<file path="config.mk">
export PLATFORM = ihp-sg13g2
export DESIGN_NAME = alu_pipe
export DESIGN_NICKNAME = d
export VERILOG_FILES = /design/src/rtl/alu_pipe.sv
export SDC_FILE = /design/constraint.sdc
export NUM_CORES = 1
export LEC_CHECK = 0
export BUFFER_PORTS_ARGS = -buffer_cell sg13g2_buf_4
export CAP_MARGIN = 20
export CORE_AREA = 20 20 149 152
export CTS_CLUSTER_DIAMETER = 100
export DETAILED_ROUTE_END_ITERATION = 10
export DIE_AREA = 0 0 169 172
export HOLD_SLACK_MARGIN = 0.05
export PLACE_DENSITY = 0.72
export SLEW_MARGIN = 20
export SYNTH_ARGS = -nofsm -noshare
export SYNTH_HDL_FRONTEND = slang
export SYNTH_SLANG_ARGS = --single-unit
</file>
<file path="constraint.sdc">
create_clock -name clk -period 2.5 [get_ports clk]
set_input_delay 0.125 -clock clk [delete_from_list [all_inputs] [get_ports clk]]
set_output_delay 0.125 -clock clk [all_outputs]
set_load 0.02 [all_outputs]
</file>
<file path="src/rtl/alu_pipe.sv">
// Registered ALU with valid/ready handshake on both sides and a shift-add multiplier.
// Define ALU_DIV_EN to add the restoring divider (DIVQ/DIVR); otherwise those opcodes decode as unused.
module alu_pipe #(
    parameter int width = 8,
    parameter int OPW   = 4
) (
    input  logic             clk,
    input  logic             rst_n,
    input  logic             in_valid,
    output logic             in_ready,
    input  logic [width-1:0] A,
    input  logic [width-1:0] B,
    input  logic [OPW-1:0]   OpCode,
    output logic             out_valid,
    input  logic             out_ready,
    output logic [width-1:0] res,
    output logic             zero,
    output logic             carry,
    output logic             overflow,
    output logic             neg
);
    localparam int unsigned W  = width;
    localparam int unsigned CW = $clog2(W);

    localparam logic [OPW-1:0] OP_ADD   = OPW'(0);
    localparam logic [OPW-1:0] OP_SUB   = OPW'(1);
    localparam logic [OPW-1:0] OP_AND   = OPW'(2);
    localparam logic [OPW-1:0] OP_OR    = OPW'(3);
    localparam logic [OPW-1:0] OP_XOR   = OPW'(4);
    localparam logic [OPW-1:0] OP_SHL   = OPW'(5);
    localparam logic [OPW-1:0] OP_SHR   = OPW'(6);
    localparam logic [OPW-1:0] OP_SLT   = OPW'(7);
    localparam logic [OPW-1:0] OP_MULLO = OPW'(8);
    localparam logic [OPW-1:0] OP_MULHI = OPW'(9);
    localparam logic [OPW-1:0] OP_ASR   = OPW'(10);
    localparam logic [OPW-1:0] OP_ROL   = OPW'(11);
`ifdef ALU_DIV_EN
    localparam logic [OPW-1:0] OP_DIVQ  = OPW'(12);
    localparam logic [OPW-1:0] OP_DIVR  = OPW'(13);
`endif

    typedef enum logic [1:0] {
        IDLE = 2'd0,
        MUL  = 2'd1,
        DONE = 2'd2
`ifdef ALU_DIV_EN
        , DIV = 2'd3
`endif
    } state_t;

    state_t           state, state_d, start_st;
    logic [OPW-1:0]   op_q;
    logic [W-1:0]     opnd;
    logic [2*W-1:0]   acc, mul_next, step_next;
    logic [W:0]       mul_sum, sum_w, dif_w;
    logic [CW-1:0]    cnt;
    logic             accept, is_mul, is_div, busy, last;
    logic             ld, ld_c, ld_v;
    logic [W-1:0]     ld_res, alu_res;
    logic             alu_c, alu_v;
`ifdef ALU_DIV_EN
    logic [W:0]       rem_sh;
    logic [W+1:0]     div_dif;
    logic [2*W-1:0]   div_next;
`endif

    assign accept = in_valid && in_ready;
    assign is_mul = (OpCode == OP_MULLO) || (OpCode == OP_MULHI);
`ifdef ALU_DIV_EN
    assign is_div = (OpCode == OP_DIVQ) || (OpCode == OP_DIVR);
    assign busy   = (state == MUL) || (state == DIV);
`else
    assign is_div = 1'b0;
    assign busy   = (state == MUL);
`endif
    assign last = (cnt == CW'(W - 1));

    // Single-cycle operation decode
    always_comb begin
        alu_res = '0;
        alu_c   = 1'b0;
        alu_v   = 1'b0;
        sum_w   = {1'b0, A} + {1'b0, B};
        dif_w   = {1'b0, A} - {1'b0, B};
        case (OpCode)
            OP_ADD: begin
                alu_res = sum_w[W-1:0];
                alu_c   = sum_w[W];
                alu_v   = ~(A[W-1] ^ B[W-1]) & (A[W-1] ^ sum_w[W-1]);
            end
            OP_SUB: begin
                alu_res = dif_w[W-1:0];
                alu_c   = dif_w[W];
                alu_v   = (A[W-1] ^ B[W-1]) & (A[W-1] ^ dif_w[W-1]);
            end
            OP_AND:  alu_res = A & B;
            OP_OR:   alu_res = A | B;
            OP_XOR:  alu_res = A ^ B;
            OP_SHL:  alu_res = {A[W-2:0], 1'b0};
            OP_SHR:  alu_res = {1'b0, A[W-1:1]};
            OP_SLT:  alu_res = W'(A < B);
            OP_ASR:  alu_res = {A[W-1], A[W-1:1]};
            OP_ROL:  alu_res = {A[W-2:0], A[W-1]};
            default: alu_res = '0;
        endcase
    end

    // Multiplier in low half of acc; partial product accumulates in the high half and shifts right
    assign mul_sum  = {1'b0, acc[2*W-1:W]} + (acc[0] ? {1'b0, opnd} : '0);
    assign mul_next = {mul_sum, acc[W-1:1]};

`ifdef ALU_DIV_EN
    // Remainder in high half, dividend shifts out of the low half as quotient bits shift in
    assign rem_sh   = {acc[2*W-1:W], acc[W-1]};
    assign div_dif  = {1'b0, rem_sh} - {2'b00, opnd};
    assign div_next = div_dif[W+1] ? {rem_sh[W-1:0], acc[W-2:0], 1'b0}
                                   : {div_dif[W-1:0], acc[W-2:0], 1'b1};
    assign step_next = (state == DIV) ? div_next : mul_next;
`else
    assign step_next = mul_next;
`endif

    always_comb begin
        start_st = DONE;
        if (is_mul) begin
            start_st = MUL;
        end
`ifdef ALU_DIV_EN
        else if (is_div) begin
            start_st = DIV;
        end
`endif
    end

    always_ff @(posedge clk or negedge rst_n) begin
        if (!rst_n) begin
            state <= IDLE;
        end else begin
            state <= state_d;
        end
    end

    always_comb begin
        state_d = state;
        case (state)
            IDLE:    if (in_valid) state_d = start_st;
            MUL:     if (last) state_d = DONE;
`ifdef ALU_DIV_EN
            DIV:     if (last) state_d = DONE;
`endif
            DONE:    if (out_ready) state_d = in_valid ? start_st : IDLE;
            default: state_d = IDLE;
        endcase
    end

    always_comb begin
        in_ready  = (state == IDLE) || ((state == DONE) && out_ready);
        out_valid = (state == DONE);
    end

    // Result load: either a single-cycle op at accept, or the final iterative step
    always_comb begin
        ld     = 1'b0;
        ld_res = '0;
        ld_c   = 1'b0;
        ld_v   = 1'b0;
        if (accept && !is_mul && !is_div) begin
            ld     = 1'b1;
            ld_res = alu_res;
            ld_c   = alu_c;
            ld_v   = alu_v;
        end else if ((state == MUL) && last) begin
            ld     = 1'b1;
            ld_res = (op_q == OP_MULHI) ? mul_next[2*W-1:W] : mul_next[W-1:0];
        end
`ifdef ALU_DIV_EN
        else if ((state == DIV) && last) begin
            ld     = 1'b1;
            ld_res = (op_q == OP_DIVR) ? div_next[2*W-1:W] : div_next[W-1:0];
            ld_v   = (opnd == '0);
        end
`endif
    end

    always_ff @(posedge clk or negedge rst_n) begin
        if (!rst_n) begin
            op_q <= '0;
            opnd <= '0;
            acc  <= '0;
            cnt  <= '0;
        end else if (accept) begin
            op_q <= OpCode;
            opnd <= is_div ? B : A;
            acc  <= {W'(0), (is_div ? A : B)};
            cnt  <= '0;
        end else if (busy) begin
            acc  <= step_next;
            cnt  <= last ? '0 : cnt + CW'(1);
        end
    end

    always_ff @(posedge clk or negedge rst_n) begin
        if (!rst_n) begin
            res      <= '0;
            zero     <= 1'b0;
            carry    <= 1'b0;
            overflow <= 1'b0;
            neg      <= 1'b0;
        end else if (ld) begin
            res      <= ld_res;
            zero     <= (ld_res == '0);
            carry    <= ld_c;
            overflow <= ld_v;
            neg      <= ld_res[W-1];
        end
    end

endmodule

</file>
==> results.json, run 1 <==
{
  "worstMarginPinSlew_ns": 0.353,
  "die_h_um": 172,
  "tap_cells": 0,
  "grt_pass1_vias": 4645,
  "ys.warnings.count": 1,
  "postCtsSetupBuffers": 0,
  "fin_nets": 721,
  "synth.top_cell.area_share_pct": 26.2,
  "max_stage_delay_ns": 0.27,
  "comb_power_share_pct": 30.8,
  "vias_per_cell": 7.04,
  "yosysSeqAreaShare_pct": 26.2,
  "hpwl_um": 15200,
  "final_cell_mix": "nand2_1, o21ai_1, buf_1, nor2_1, buf_4",
  "numCtsBuffers": 9,
  "syn_inst": 657,
  "hold_viol": 0,
  "ctsResizeCount": 0,
  "p_switching_mw": 0.609,
  "cp.required_ns": 2.60,
  "clock-root-buffer": "buf_4",
  "final_common_cell": "nand2_1",
  "endpoint_kind": "flop",
  "place_inst": 686,
  "overflow": 0,
  "synthToLayoutAreaGrowth_pct": 4.84,
  "syn-cell-area_sq_mm": 0.00824,
  "instances_no_fill": 699,
  "crit_path_max_fanout": 7,
  "fmax_mhz": 478,
  "clock_sinks": 44,
  "synth.distinct_cells": 36,
  "clockBufferDepth": 2,
  "gr-usage-all-layers_pct": 8.76,
  "fillCellCount": 989,
  "clkPwrFrac_pct": 14.0,
  "insertion_delay_ns": 0.23,
  "finalCritPeriodShare_pct": 83.7,
  "maxCapViolations": 0,
  "status": "complete, no violations",
  "gp_congestion": 0.528,
  "synthTopCellsByArea": "dfrbpq_1, nand2_1, o21ai_1, a221oi_1, a21oi_1",
  "synth-main-ff-cell": "dfrbpq_1",
  "routed_wl_um": 18900,
  "grt_max_degree": 9,
  "drt_iter0_drc": 368,
  "cp.arrival_ns": 2.20,
  "coreArea_sq_mm": 0.0165,
  "postSynthAreaPerCell_sq_um": 12.5,
  "cts_tree": "built",
  "postCtsHoldBufs": 0,
  "rsz0062_at_grt": "no",
  "critPathKind": "flop to flop",
  "p_sw_share_pct": 28.5,
  "io_pins": 38,
  "drc": 0,
  "num_rows": 34,
  "cpMaxStageDelayCell": "a22oi_1",
  "wl_per_cell_um": 27.0,
  "relSlewSlack_pct": 85.9,
  "drive_gt1_share_pct": 8.15,
  "hp-class": "input port to async pin",
  "p_int_mw": 1.52,
  "start_kind": "flop",
  "grt_antenna_before_repair": 0,
  "setup_tns_ns": 0,
  "port-buffer-count": 37,
  "via_count": 4924,
  "min_period_ns": 2.09,
  "power.total_mw": 2.13,
  "r2r_cells": 10,
  "sequentialPowerShare_pct": 55.2,
  "power_leakage_nw": 528,
  "register_area_sq_mm": 0.00216,
  "start_util_pct": 49.8,
  "synth_seq_cells": 44,
  "synth_top_area_cell": "dfrbpq_1",
  "htree_levels": 3,
  "finalSetupViolations": 0,
  "die_w_um": 169,
  "antenna_left": 0,
  "antennaDiodeCount": 0,
  "grt_pass1_wl_um": 29600,
  "timing.hold.ws_ns": 0.0771,
  "drv_fanout": 0,
  "crit_path_cell_trace": "buf_1 > a21oi_1 > a22oi_1 > a221oi_1 > or4_1 > nor4_2 > mux2_1 > nor4_1 > nand4_1 > o21ai_1",
  "synth_fp_nets": 681,
  "dr.pass1.iters": 5,
  "final_max_slew_viol_count": 0,
  "multi_input_comb_area_sq_mm": 0.00521,
  "skew_ns": 0.00681,
  "peakVddDrop_mv": 3.16,
  "powerDensity_mw_per_mm2": 247,
  "die_area_sq_mm": 0.0291,
  "clk_pin_slew_ns": 0.05
}
-- through the flow --
stage / worst slack [ns] / util (%) / cell area, sq um
6_report: 0.407 / 52.3 / 8640
3_3_place_gp: 0.533 / 51.3 / 8490
3_5_place_dp: 0.453 / 51.3 / 8490
2_1_floorplan: 0.756 / - / 8240
5_1_grt: 0.217 / 52.3 / 8640
4_1_cts: 0.433 / 52.3 / 8640
-- cell usage after synthesis (8+ instances only) --
library cell,n
a21o_1,13
a21oi_1,44
a221oi_1,30
a22oi_1,14
and2_1,12
and3_1,10
buf_1,30
buf_2,21
buf_4,8
dfrbpq_1,44
inv_1,29
mux2_1,18
nand2_1,82
nand2b_1,32
nand3_1,29
nand4_1,11
nor2_1,52
nor2b_1,12
nor3_1,17
nor4_1,17
o21ai_1,58
or2_1,15
xnor2_1,11
xor2_1,8
-- routing by layer --
| metal | up-vias | GRT usage [%] | routed length, um |
|---|---|---|---|
| Metal3 | 263 | 13.5 | 8320 |
| Metal5 | - | 0 | 0 |
| Metal2 | 2238 | 22.3 | 9180 |
| Metal4 | 0 | 0.403 | 1360 |
| Metal1 | 2423 | - | - |
-- worst paths after layout --
kind / startpoint / to / slack, ns
max: acc[10]$_DFFE_PN0P_ / zero$_DFFE_PN0P_ / 0.41
min: rst_n / op_q[2]$_DFFE_PN0P_ / 0.08
max reg2reg: acc[10]$_DFFE_PN0P_ / zero$_DFFE_PN0P_ / 0.41
min reg2reg: op_q[1]$_DFFE_PN0P_ / op_q[1]$_DFFE_PN0P_ / 0.29
max in group asynchronous: rst_n / res[0]$_DFFE_PN0P_ / 1.59
min in group clk: A[2] / opnd[2]$_DFFE_PN0P_ / 0.08
-- layout make-up --
type                            count  share of cell area, %
Clock buffer                        9                   1.51
Clock inverter                      4                  0.252
Inverter                           30                   1.91
Multi-Input combinational cell    517                   60.3
Sequential cell                    44                   24.9
Timing Repair Buffer               95                   11.1
-- state kept, by name, summed over array words and instances (netlist names) --
register,cells
opnd,8
acc,16
res,8
zero,1
overflow,1
state,2
cnt,3
op_q,4
carry,1
-- kinds of logic after synthesis --
logic type	count (synthesis)	share of synthesized area, %
AO/OA/AOI/OAI	161	20.7
XOR/XNOR	19	3.35
buffers and inverters	96	10.6
flip-flops	44	26.2
multiplexers	18	3.96
AND/OR/NAND/NOR	319	35.2
-- critical path, delay by kind of cell, from the launching register on --
family          cells  cell delay (ns)
mux                 1             0.22
flops               1             0.21
simple gates        4             0.75
compound gates      4             0.63
buf+inv             1             0.15
-- power groups by stage --
stage	clock network [mW]	registers (mW)	logic, mW
detailed placement	0	1.19	0.653
CTS	0.304	1.18	0.655
global route	0.328	1.19	0.721
floorplan	0	1.18	0.470
finish	0.298	1.18	0.657
global placement	0	1.18	0.638
(Power assumes the default switching activity.)
==> run 2: changes to the inputs <==
--- a/config.mk
+++ b/config.mk
@@ -5,14 +5,15 @@
 export SDC_FILE = /design/constraint.sdc
 export NUM_CORES = 1
 export LEC_CHECK = 0
+export ABC_AREA = 1
 export BUFFER_PORTS_ARGS = -buffer_cell sg13g2_buf_4
 export CAP_MARGIN = 20
-export CORE_AREA = 20 20 149 152
+export CORE_AREA = 20 20 130 133
 export CTS_CLUSTER_DIAMETER = 100
 export DETAILED_ROUTE_END_ITERATION = 10
-export DIE_AREA = 0 0 169 172
+export DIE_AREA = 0 0 150 153
 export HOLD_SLACK_MARGIN = 0.05
-export PLACE_DENSITY = 0.72
+export PLACE_DENSITY = 0.74
 export SLEW_MARGIN = 20
 export SYNTH_ARGS = -nofsm -noshare
 export SYNTH_HDL_FRONTEND = slang
==> constraint.sdc (replaced) <==
create_clock -name clk -period 2.1 [get_ports clk]
set_input_delay 0.105 -clock clk [delete_from_list [all_inputs] [get_ports clk]]
set_output_delay 0.105 -clock clk [all_outputs]
set_load 0.02 [all_outputs]
==> run 2 against run 1 <==
Register-to-register slack got worse by 0.04 ns. Sequential cell count is the same. Sequential share of layout area rose by 7.7 points. Clock-buffer cell count unchanged. Final cell count down 25%. Hold slack got worse by 0.011 ns. Synthesized cell count shrank 29%. Clock skew is 0.0037 ns lower. Critical endpoint unchanged. Largest power group unchanged.
==> results.json, run 2 <==
{
  "final_util_pct": 55.0,
  "drive_gt1_share_pct": 19.7,
  "hold_depth": 3,
  "synth.top_cell.area_share_pct": 36.2,
  "routed_wl_um": 12700,
  "crit_family": "simple AND/OR/NAND/NOR gates",
  "finalCritPeriodShare_pct": 87.7,
  "r2r_cells": 17,
  "top_usage_layer": "Metal2",
  "insertion_delay_ns": 0.24,
  "path_buf_inv": 2,
  "dr.pass1.iters": 4,
  "wl_per_cell_um": 24.3,
  "power_leakage_nw": 366,
  "grt_use_metal3_pct": 12.3,
  "die_w_um": 150,
  "rsz0062_at_grt": "no",
  "biggestRegsByFlops": "acc (16), opnd (8), res (8)",
  "vias_per_cell": 6.19,
  "yosysMostFrequentCell": "nand2_1",
  "antennaDiodeCount": 0,
  "setup_tns_ns": 0,
  "syn-cell-area_sq_mm": 0.00595,
  "crit_path_max_fanout": 6,
  "die_area_sq_mm": 0.0230,
  "start_kind": "input port",
  "synth.distinct_cells": 33,
  "r2r_end": "zero$_DFFE_PN0P_",
  "grt_pass1_wl_um": 20300,
  "critPathKind": "input port to flop",
  "grt_antenna_before_repair": 0,
  "clockBufferDepth": 2,
  "grt_max_degree": 9,
  "timing.hold.ws_ns": 0.0658,
  "drc": 0,
  "cpMaxStageDelayCell": "dlygate4sd3_1",
  "ctsResizeCount": 0,
  "postSynthAreaPerCell_sq_um": 12.8,
  "hp-start": "B[1]",
  "synth_top_area_cell": "dfrbpq_1",
  "skew_ns": 0.00308,
  "powerDensity_mw_per_mm2": 460,
  "grt_pass1_vias": 3239,
  "port-buffer-count": 37,
  "peakVddDrop_mv": 4.58,
  "final_cell_mix": "nand2_1, inv_1, o21ai_1, buf_4, dfrbpq_1",
  "tap_cells": 0,
  "ys.warnings.count": 1,
  "io_pins": 38,
  "coreArea_sq_mm": 0.0120,
  "synthToLayoutAreaGrowth_pct": 10.9,
  "status": "complete, no violations",
  "drt_iter0_drc": 163,
  "final_max_slew_viol_count": 0,
  "clock_sinks": 44,
  "gr-usage-all-layers_pct": 7.72,
  "synth_common_cells": "nand2_1, inv_1, o21ai_1, dfrbpq_1, nand3_1",
  "clk_pin_slew_ns": 0.04,
  "cts_tree": "built",
  "regMostFlops": "acc",
  "worstMarginPinSlew_ns": 0.365,
  "final_common_cell": "nand2_1",
  "cp.required_ns": 2.22,
  "syn_inst": 466,
  "largest_reg_flops": 16,
  "synth_seq_cells": 44,
  "cp.arrival_ns": 1.96,
  "htree_levels": 3,
  "synth-main-ff-cell": "dfrbpq_1",
  "power.total_mw": 3.04,
  "synthTopCellsByArea": "dfrbpq_1, nand2_1, o21ai_1, nand2_2, nand3_1",
  "hpwl_um": 10400,
  "fmax_mhz": 543,
  "timing.rr.start": "acc[0]$_DFFE_PN0P_",
  "yosysSeqAreaShare_pct": 36.2,
  "antenna_left": 0,
  "relSlewSlack_pct": 85.4,
  "use_metal2_pct": 19.3,
  "gp_congestion": 0.496,
  "cp_common_cell": "nand2_1",
  "via_count": 3238,
  "synth_fp_nets": 490,
  "num_rows": 29,
  "hp-class": "input port to flop",
  "min_period_ns": 1.84,
  "crit_path_cell_trace": "dlygate4sd3_1 > buf_4 > nand2_1 > nand2_2 > nand2_2 > nand2_1 > nand2_2 > nand2_1 > nand2_2 > nand2_1 > nand2_2 > nand2_1 > nand2_2 > nand3_1 > nand2_1 > nand2_2 > nand2_1 > nand2_1 > nand2_2 > a21oi_2 > nand3_1 > nand2_1",
  "start_util_pct": 49.6,
  "maxCapViolations": 0,
  "drv_fanout": 0,
  "die_h_um": 153,
  "hold_end": "acc[1]$_DFFE_PN0P_",
  "numCtsBuffers": 9,
  "max_stage_delay_ns": 0.35,
  "fin_nets": 545,
  "gr-usage-metal4_pct": 0,
  "rrSetupSlack_ns": 0.37,
  "hold_viol": 0,
  "clock-root-buffer": "buf_4",
  "overflow": 0,
  "finalSetupViolations": 0,
  "endpoint_kind": "flop"
}
-- run 2: changes by cell type after synthesis, sizes merged, moves of 10 or more --
cell,before,now
buf,66,14
nand2,83,117
inv,30,60
a221oi,30,7
nand2b,32,12
nor4,21,1
nor2,52,36
a21oi,46,31
or2,15,0
mux2,18,4
nor3,18,4
nand3,29,41
o21ai,58,48
-- run 2: cell families after synthesis --
kind of cell,after synthesis,share of synthesized area [%]
AOI/OAI and AO/OA,100,16.7
xor gates and xnor gates,12,2.93
buffers and inverters,74,9.17
DFF,44,36.2
muxes,4,1.25
and+or+nand+nor,232,33.8
-- run 2: layout make-up --
cell class | count | area (sq um)
Multi-Input combinational cell | 348 | 3250
Fill cell | 708 | 5390
Clock inverter | 4 | 21.8
Sequential cell | 44 | 2160
Inverter | 60 | 343
Clock buffer | 9 | 131
Timing Repair Buffer | 58 | 699
-- run 2: how the worst max path moves through the flow --
stage / from / endpoint / slack (ns) / cells after the start
CTS: acc[0]$_DFFE_PN0P_ / zero$_DFFE_PN0P_ / 0.38 / 17
global route: A[1] / zero$_DFFE_PN0P_ / 0.08 / 22
global placement: acc[0]$_DFFE_PN0P_ / zero$_DFFE_PN0P_ / 0.43 / 17
floorplan: acc[0]$_DFFE_PN0P_ / zero$_DFFE_PN0P_ / 0.57 / 17
finish: A[1] / zero$_DFFE_PN0P_ / 0.26 / 22
detailed placement: acc[0]$_DFFE_PN0P_ / zero$_DFFE_PN0P_ / 0.40 / 17
-- run 2: worst min-delay path: cells and delay by family --
family | cells | cell delay (ns)
buf+inv | 2 | 0.11
compound gates | 1 | 0.05
-- run 2: metal layers --
metal	part of all wire (%)	vias to the layer above	wire [um]
Metal4	4.2	4	541
Metal1	-	1676	-
Metal5	0.26	-	33
Metal3	45	103	5680
Metal2	51	1455	6480
-- run 2: repair_timing --
item / 4_1_cts / 5_1_grt
hold buffers: 0 / 1
setup buffers: 0 / 0
hold endpoints to repair: 0 / 1
-- run 2: power by group --
| group | internal [mW] | switching (mW) | total [mW] |
|---|---|---|---|
| registers | 1.56 | 0.136 | 1.70 |
| logic | 0.392 | 0.597 | 0.990 |
| clock network | 0.163 | 0.191 | 0.354 |
| total | 2.12 | 0.924 | 3.04 |
-- run 2: stage by stage --
stage | instance area (sq um) | setup slack [ns] | std cells
after detailed placement | 6430 | 0.395 | 509
after floorplan | 5950 | 0.572 | 466
final | 6600 | 0.259 | 523
after CTS | 6590 | 0.377 | 522
after global placement | 6430 | 0.426 | 509
after global routing | 6600 | 0.0794 | 523
==> run 3: changes to the inputs <==
--- a/config.mk
+++ b/config.mk
@@ -8,12 +8,14 @@
 export ABC_AREA = 1
 export BUFFER_PORTS_ARGS = -buffer_cell sg13g2_buf_4
 export CAP_MARGIN = 20
-export CORE_AREA = 20 20 130 133
+export CELL_PAD_IN_SITES_DETAIL_PLACEMENT = 1
+export CELL_PAD_IN_SITES_GLOBAL_PLACEMENT = 1
+export CORE_AREA = 20 20 135 138
 export CTS_CLUSTER_DIAMETER = 100
 export DETAILED_ROUTE_END_ITERATION = 10
-export DIE_AREA = 0 0 150 153
+export DIE_AREA = 0 0 155 158
 export HOLD_SLACK_MARGIN = 0.05
-export PLACE_DENSITY = 0.74
+export PLACE_DENSITY = 0.85
 export SLEW_MARGIN = 20
 export SYNTH_ARGS = -nofsm -noshare
 export SYNTH_HDL_FRONTEND = slang
==> run 3 against run 2 <==
Critical path type is now flop to flop. Routed wire length rose by 6.3%. First-iteration DRC count grew 1.8%. Register-to-register slack hardly changed. Final cell count is the same. Maximum frequency increased by 5.8%. Largest cell class unchanged. Sequential share of layout area hardly changed. Die area increased by 6.7%. Critical endpoint unchanged. Clock power is 1% lower. Clock-buffer cell count unchanged. Global-route usage increased by 0.16 points.
==> results.json, run 3 (synthesized netlist as in run 2, its figures left out) <==
{
  "register_area_sq_mm": 0.00216,
  "pre_cts_slack_ns": 0.371,
  "hold_viol": 0,
  "critPathKind": "flop to flop",
  "powerDensity_mw_per_mm2": 464,
  "grt_max_degree": 9,
  "routed_wl_um": 13500,
  "insertion_delay_ns": 0.24,
  "synthToLayoutAreaGrowth_pct": 10.8,
  "power_leakage_nw": 372,
  "antennaDiodeCount": 0,
  "tap_cells": 0,
  "crit_family": "simple AND/OR/NAND/NOR gates",
  "gp_congestion": 0.496,
  "fillCellCount": 1005,
  "multi_input_comb_area_sq_mm": 0.00325,
  "rsz0062_at_grt": "no",
  "worst_slack_ns": 0.360,
  "skew_ns": 0.00710,
  "antenna_left": 0,
  "cp_common_cell": "nand2_2",
  "setup_tns_ns": 0,
  "numCtsBuffers": 9,
  "peakVddDrop_mv": 4.74,
  "io_pins": 38,
  "wl_per_cell_um": 25.9,
  "die_h_um": 158,
  "drv_fanout": 0,
  "largest_reg_flops": 16,
  "power.total_mw": 3.06,
  "relSlewSlack_pct": 85.9,
  "clockBufferDepth": 2,
  "crit_path_max_fanout": 8,
  "hp-class": "input port to flop",
  "max_stage_delay_ns": 0.25,
  "start_kind": "flop",
  "dr.pass1.iters": 4,
  "clock-root-buffer": "buf_4",
  "min_period_ns": 1.74,
  "endpoint_kind": "flop",
  "instances_no_fill": 523,
  "port-buffer-count": 37,
  "final_util_pct": 50.7,
  "coreArea_sq_mm": 0.0130,
  "final_cell_mix": "nand2_1, inv_1, o21ai_1, buf_4, dfrbpq_1",
  "cts_tree": "built",
  "grt_pass1_wl_um": 21700,
  "place_inst": 510,
  "postCtsHoldBufs": 0,
  "gr-usage-all-layers_pct": 7.88,
  "vias_per_cell": 6.14,
  "regMostFlops": "acc",
  "final_common_cell": "nand2_1",
  "postCtsSetupBuffers": 0,
  "htree_levels": 3,
  "fmax_mhz": 575,
  "cp.required_ns": 2.22,
  "cp.arrival_ns": 1.86,
  "drc": 0,
  "fin_nets": 545,
  "drive_gt1_share_pct": 20.1,
  "hpwl_um": 11400,
  "die_w_um": 155,
  "path_buf_inv": 2,
  "cpMaxStageDelayCell": "dfrbpq_1",
  "start_util_pct": 45.8,
  "grt_pass1_vias": 3314,
  "finalCritPeriodShare_pct": 82.9,
  "worstMarginPinSlew_ns": 0.354,
  "grt_antenna_before_repair": 0,
  "crit_path_cell_trace": "buf_1 > buf_1 > nand3_1 > nor2b_1 > nand2_2 > nand2_2 > nand2_2 > nand2_2 > nand2_2 > nand2_1 > nand2_1 > nand2_1 > nor2_1 > nor2b_2 > a21oi_2 > nand3_1 > nand2_1",
  "drt_iter0_drc": 166,
  "num_rows": 30,
  "via_count": 3211,
  "maxCapViolations": 0,
  "ctsResizeCount": 0,
  "overflow": 0,
  "clock_sinks": 44,
  "status": "complete, no violations",
  "final_max_slew_viol_count": 0,
  "biggestRegsByFlops": "acc (16), opnd (8), res (8)",
  "finalSetupViolations": 0,
  "die_area_sq_mm": 0.0245,
  "clk_pin_slew_ns": 0.04
}
run 3: path summary, 6_finish.rpt:
check                                    start                   to  slack (ns)  depth (start not counted)
max in group asynchronous                rst_n   res[0]$_DFFE_PN0P_        1.43                          4
min in group asynchronous                rst_n   acc[1]$_DFFE_PN0P_        0.08                          1
hold reg to reg            op_q[2]$_DFFE_PN0P_  op_q[2]$_DFFE_PN0P_        0.30                          2
hold / removal                            B[1]   acc[1]$_DFFE_PN0P_        0.07                          3
setup reg to reg            acc[0]$_DFFE_PN0P_     zero$_DFFE_PN0P_        0.36                         17
setup / recovery            acc[0]$_DFFE_PN0P_     zero$_DFFE_PN0P_        0.36                         17
run 3: layout make-up:
| cell class | count | share of cell area, % |
|---|---|---|
| Multi-Input combinational cell | 348 | 49.3 |
| Sequential cell | 44 | 32.7 |
| Timing Repair Buffer | 58 | 10.5 |
| Inverter | 60 | 5.20 |
| Clock buffer | 9 | 1.98 |
| Clock inverter | 4 | 0.330 |
run 3: stage by stage:
step | hold WS (ns) | instance area [sq um]
after global routing | 0.0564 | 6600
final | 0.0698 | 6600
after CTS | 0.0644 | 6600
after floorplan | 0.202 | 5950
after detailed placement | 0.293 | 6440
after global placement | 0.280 | 6440
run 3: power breakdown:
part	switching (mW)	internal, mW
clock network	0.186	0.163
logic	0.601	0.391
registers	0.156	1.56
total	0.943	2.12
run 3: per-layer routing:
layer | up-vias | GRT usage [%] | wire length, um
Metal1 | 1673 | - | -
Metal2 | 1455 | 21.6 | 7520
Metal3 | 83 | 11.4 | 5550
Metal4 | 0 | 0 | 471
Metal5 | - | 0 | 0
run 3: worst min-delay path, cell delays in order:
cell,delay (ns)
buf_4,0.06
inv_2,0.04
a21oi_1,0.06
